### src/rtl/uart_sender_if.sv
// uart_sender_if
//   Byte-level request/status bundle between a character producer and the
//   UART transmitter.
//
//   Handshake: the master raises start for one cycle with data valid. The
//   slave accepts it only when busy is low. busy goes high on the following
//   cycle and stays high until the frame's stop bit ends. A start seen while
//   busy is high is dropped, and nothing is queued. A master that holds start
//   high gets a new frame on the first idle cycle.
//
//   Signals
//     start      master->slave  one-cycle transmit request
//     data[7:0]  master->slave  byte to send, sampled when start is accepted
//     busy       slave->master  frame in flight
//     tx         slave->master  serial line (idle high)
//     state_dbg  slave->master  transmitter FSM state, for observation only
interface uart_sender_if;
    logic       start;
    logic [7:0] data;
    logic       busy;
    logic       tx;
    logic [1:0] state_dbg;

    modport master (output start, data, input busy, tx, state_dbg);
    modport slave  (input start, data, output busy, tx, state_dbg);
endinterface

### src/rtl/uart_sender.sv
// uart_sender
//   8N1 UART transmitter that sends LSB first on an idle-high line. It
//   accepts one byte per start pulse while idle. The frame is 10 bit periods
//   long: one start bit, eight data bits and one stop bit. Every output is
//   registered, so no combinational path runs from start to busy or tx.
//
//   Ports
//     clock    system clock, rising edge
//     reset_n  synchronous active-low reset; it aborts a frame in flight
//     bus      uart_sender_if.slave (start, data, busy, tx, state_dbg)
//
//   Parameter
//     CLKS_PER_BIT  clock cycles per bit period, must be >= 2
module uart_sender #(
    parameter int CLKS_PER_BIT = 5208
) (
    input  logic           clock,
    input  logic           reset_n,
    uart_sender_if.slave   bus
);

    localparam int BAUD_W = $clog2(CLKS_PER_BIT);
    localparam logic [BAUD_W-1:0] BAUD_LAST = BAUD_W'(CLKS_PER_BIT - 1);

    typedef enum logic [1:0] {
        IDLE  = 2'd0,
        START = 2'd1,
        DATA  = 2'd2,
        STOP  = 2'd3
    } state_t;

    state_t            state_q, state_d;
    logic [BAUD_W-1:0] baud_q,  baud_d;
    logic [2:0]        bit_q,   bit_d;
    logic [7:0]        shift_q, shift_d;
    logic              tx_q,    tx_d;
    logic              busy_q,  busy_d;
    logic              baud_wrap;

    // The last cycle of the current bit period.
    assign baud_wrap = (baud_q == BAUD_LAST);

    // State and datapath registers.
    always_ff @(posedge clock) begin
        if (!reset_n) begin
            state_q <= IDLE;
            baud_q  <= '0;
            bit_q   <= '0;
            shift_q <= '0;
            tx_q    <= 1'b1;
            busy_q  <= 1'b0;
        end else begin
            state_q <= state_d;
            baud_q  <= baud_d;
            bit_q   <= bit_d;
            shift_q <= shift_d;
            tx_q    <= tx_d;
            busy_q  <= busy_d;
        end
    end

    // Next-state logic.
    always_comb begin
        state_d = state_q;
        case (state_q)
            IDLE:    if (bus.start)                   state_d = START;
            START:   if (baud_wrap)                   state_d = DATA;
            DATA:    if (baud_wrap && bit_q == 3'd7)  state_d = STOP;
            STOP:    if (baud_wrap)                   state_d = IDLE;
            default:                                  state_d = IDLE;
        endcase
    end

    // Next values of the registered outputs and the datapath. tx and busy are
    // computed one cycle ahead and registered, so each new line level appears
    // on the same edge as the state change that produces it.
    always_comb begin
        baud_d  = baud_wrap ? '0 : baud_q + BAUD_W'(1);
        bit_d   = bit_q;
        shift_d = shift_q;
        tx_d    = tx_q;
        busy_d  = busy_q;
        case (state_q)
            IDLE: begin
                baud_d = '0;
                bit_d  = '0;
                tx_d   = 1'b1;
                busy_d = 1'b0;
                if (bus.start) begin
                    shift_d = bus.data;
                    tx_d    = 1'b0;
                    busy_d  = 1'b1;
                end
            end
            START: begin
                if (baud_wrap) begin
                    tx_d  = shift_q[0];
                    bit_d = '0;
                end
            end
            DATA: begin
                // shift_q[0] is the bit on the line now, and shift_q[1] is
                // the next bit to send.
                if (baud_wrap) begin
                    if (bit_q == 3'd7) begin
                        tx_d = 1'b1;
                    end else begin
                        shift_d = shift_q >> 1;
                        tx_d    = shift_q[1];
                        bit_d   = bit_q + 3'd1;
                    end
                end
            end
            STOP: begin
                tx_d = 1'b1;
                if (baud_wrap) begin
                    busy_d = 1'b0;
                end
            end
            default: begin
                tx_d   = 1'b1;
                busy_d = 1'b0;
            end
        endcase
    end

    assign bus.tx        = tx_q;
    assign bus.busy      = busy_q;
    assign bus.state_dbg = state_q;

endmodule

### src/flat_wrapper.sv
// flat-port wrapper written by rule: the top's interface ports become plain ports
module uart_sender_flat 
#(
    parameter int CLKS_PER_BIT = 5208
)
  (clock, reset_n, bus_start, bus_data, bus_busy, bus_tx, bus_state_dbg);
  uart_sender_if bus_i ();
  input  logic clock;
  input  logic reset_n;
  input wire logic [$bits(bus_i.start)-1:0] bus_start;
  input wire logic [$bits(bus_i.data)-1:0] bus_data;
  output wire logic [$bits(bus_i.busy)-1:0] bus_busy;
  output wire logic [$bits(bus_i.tx)-1:0] bus_tx;
  output wire logic [$bits(bus_i.state_dbg)-1:0] bus_state_dbg;
  assign bus_i.start = bus_start;
  assign bus_i.data = bus_data;
  assign bus_busy = bus_i.busy;
  assign bus_tx = bus_i.tx;
  assign bus_state_dbg = bus_i.state_dbg;
  uart_sender #(.CLKS_PER_BIT(CLKS_PER_BIT)) u_core (.clock(clock), .reset_n(reset_n), .bus(bus_i));
endmodule
### config.mk
export PLATFORM = asap7
export DESIGN_NAME = uart_sender_flat
export DESIGN_NICKNAME = d
export VERILOG_FILES = /design/src/rtl/uart_sender_if.sv /design/src/rtl/uart_sender.sv /design/src/flat_wrapper.sv
export SDC_FILE = /design/constraint.sdc
export NUM_CORES = 1
export LEC_CHECK = 0
export BUFFER_PORTS_ARGS = -buffer_cell BUFx2_ASAP7_75t_R
export CAP_MARGIN = 20
export CORE_MARGIN = 3
export CORE_UTILIZATION = 58
export CORNER = BC
export DETAILED_ROUTE_END_ITERATION = 8
export MAX_ROUTING_LAYER = M5
export PLACE_DENSITY = 0.87
export SYNTH_ARGS = -nofsm -noshare
export SYNTH_HDL_FRONTEND = slang
export SYNTH_SLANG_ARGS = --single-unit
### constraint.sdc
# times in ps, capacitances in fF
create_clock -name clock -period 210 [get_ports clock]
set_input_delay 10.5 -clock clock [delete_from_list [all_inputs] [get_ports clock]]
set_output_delay 10.5 -clock clock [all_outputs]
set_load 5 [all_outputs]
==> impl_metrics.yaml <==
synthesis:
  synthesis.area_per_instance_um2: 0.140
  postSynthNetCount: 159
  synth_area_leader_cell: "DFFHQNx1"
  synth_largest_type_area_fraction_pct: 39.5
  synth.yosys.warnings: 1
  post_synth_inst_count: 148
  postSynthRegisterBits: 28
  seq_area_frac_synth_pct: 39.5
  synth.cell_area_um2: 20.7
  netlist_top_cells_area: "DFFHQNx1, AOI221x1, NAND2x1"
  yosysUniqueCellTypes: 33
clock_tree:
  post_cts_hold_buffer_count: 3
  clock_latency_ps: 38
  cts_resized: 0
  cts_inserted_buffers: 3
  cts_root_buffer: "BUFx2"
  clock_tree.buffer_depth: 2
  cts_max_level: 1
  cts_post_setup_buffers_inserted: 0
  tritoncts_num_sinks: 28
  cts.clk_slew.worst_paths_ps: 35
  cts_tree: "built"
power:
  power.density_cell_area_nw_per_um2: 14700
  sum_of_internal_switching_and_leakage_power_uw: 350
  power.share.sequential_pct: 61.0
  power.combinational.fraction_pct: 13.0
  pwr-share-clk_pct: 26.1
  netSwitchingFraction_pct: 25.5
  cell_internal_power_uw: 261
  worst_ir_drop_on_vdd_v: 0.00367
  total_switching_power_uw: 89.2
  leakagePower_uw: 0.0144
timing:
  postLayoutSetupSlackWorst_ps: 14.2
  timing_max_transition_violations_final: 0
  timing_hold_violations_final: 0
  relSlewSlack_pct: 77.0
  finalSetupViolations: 0
  finClkSkew_ps: 4.11
  timing.fmax_mhz: 5110
  layout_min_cycle_time_ps: 196
  setup_total_negative_slack_ps: 0
  slew_at_the_pin_closest_to_its_max_slew_limit_ps: 73.7
  post-route-period-util_pct: 93.2
  post_route_hold_slack_ps: 3.12
  rsz0062_at_grt: "no"
setup_path:
  critPathLaunchType: "register"
  worstPathMaxFanout: 4
  worstSetupPathType: "register to register"
  cp-end-kind: "register"
  worst_ep_arrival_time_ps: 226
  worst-endpoint-required_ps: 240
floorplan:
  die_h_um: 12.0
  start_util_pct: 61.4
  ios: 15
  die_area_um2: 143
  std_cell_rows: 21
  fp.coreArea_um2: 33.7
  die_width_um: 12.0
global_route:
  first_global_vias: 1374
  pin_count_of_the_biggest_net_entering_global_routing: 16
  grt_overflow_total: 0
  grt_pass1_wl_um: 621
  global_route.usage.total_pct: 4.10
cells_and_area:
  layout.cells.most_common_list: "DFFHQNx1, BUFx2, NAND2x1"
  register_area_um2: 8.16
  area_growth_syn_to_layout_pct: 14.8
  multi_input_comb_area_um2: 11.2
  layout_commonest_cell: "DFFHQNx1"
  n_antenna_cell: 0
  num-nets-final: 184
  fill_cells: 161
  drive_above_1_share_pct: 40.1
route:
  drt_pre_antenna_iters: 2
  wirelength_um: 384
  vias: 1441
  routed_wire_length_per_instance_um: 1.79
  route.detailed.drc: 0
  number_of_nets_with_antenna_violations_after_routing: 0
  detail_route.iter0.violations: 31
  vias_per_cell: 6.73
job:
  drv.max_cap_violation_count: 0
placed_design:
  port_buffers: 14
  place.detailed.hpwl_um: 305
  place_ws_ps: 15.6
  gpl.final_weighted_congestion: 0.524
worst_hold_path:
  timing.hold.worst.class: "input port to register"
run_status:
  status: "completed"
[logic make-up after synthesis]
kind of cell	count (synthesis)	synth area share, %
and+or+nand+nor	57	26.1
buffers and inverters	20	6.27
DFF	28	39.5
AOI/OAI and AO/OA	38	24.2
xor gates and xnor gates	5	3.95
[area by class of cell]
class                   count  share of cell area (%)
multi-input cells         100                    47.3
flip-flops and latches     28                    34.4
well taps                  42                    5.16
clock buffers               4                    1.41
repair buffers             28                    9.52
inverters                  12                    2.27
[sequential cells by signal, indices dropped and copies added, names as in the netlist]
| register | count |
|---|---|
| u_core.bus.state_dbg | 2 |
| u_core.bus.tx | 1 |
| u_core.bit_q | 3 |
| u_core.shift_q | 8 |
| u_core.baud_q | 13 |
| u_core.bus.busy | 1 |
[power groups by stage]
stage                     clock, uW  sequential (uW)  combinational (uW)
final                          91.3              214                45.5
after floorplan                   0              219                36.6
after global placement            0              221                43.1
after global routing           96.5              214                47.5
after CTS                      91.3              213                45.6
after detailed placement          0              221                44.1
[routing by layer]
metal	wire length [um]	vias up	GRT usage, %
M1	-	583	-
M2	144	781	6.30
M3	196	62	6.75
M4	24	15	0.950
M5	19	0	1.16
M6	0	0	-
M7	0	-	-
[worst max-delay path, stage by stage, from the launching register on]
cell      delay (ps)
DFFHQNx1          49
OR5x2             43
OR4x2             39
OR3x1             26
NAND2x1            9
AND3x2            21
[path summary, 6_finish.rpt]
check	startpoint	slack, ps	depth (start not counted)	to
max	u_core.baud_q[1]$_SDFF_PP0_	14	5	u_core.baud_q[10]$_SDFF_PP0_
min	reset_n	3	3	u_core.baud_q[2]$_SDFF_PP0_
max reg2reg	u_core.baud_q[1]$_SDFF_PP0_	14	5	u_core.baud_q[10]$_SDFF_PP0_
min reg2reg	u_core.shift_q[4]$_SDFFE_PN0P_	45	1	u_core.shift_q[4]$_SDFFE_PN0P_
[stage by stage]
step,area [um2],std cells,utilization (%)
after floorplan,20.7,148,-
after global placement,23.2,207,68.9
after detailed placement,23.2,207,68.9
after CTS,23.8,214,70.5
after global routing,23.8,214,70.5
final,23.8,214,70.5
[cells in the mapped netlist]
cell	instances
DFFHQNx1	28
NAND2x1	15
AND3x1	11
INVx1	11
OA21x2	9
AND2x2	8
AOI221x1	8
OA211x2	8
OR3x1	6
AND4x1	4
BUFx2	4
OAI21x1	4
XOR2x2	4
AO21x1	3
AO32x1	3
AND5x1	2
BUFx3	2
BUFx6f	2
OR2x2	2
AND3x2	1
AOI211x1	1
AOI21x1	1
INVx2	1
NAND2x2	1
NOR2x1	1
NOR3x1	1
OAI22x1	1
OR3x4	1
OR4x1	1
OR4x2	1
OR5x1	1
OR5x2	1
XNOR2x1	1
No activity file was read; power rests on OpenSTA's default activity.
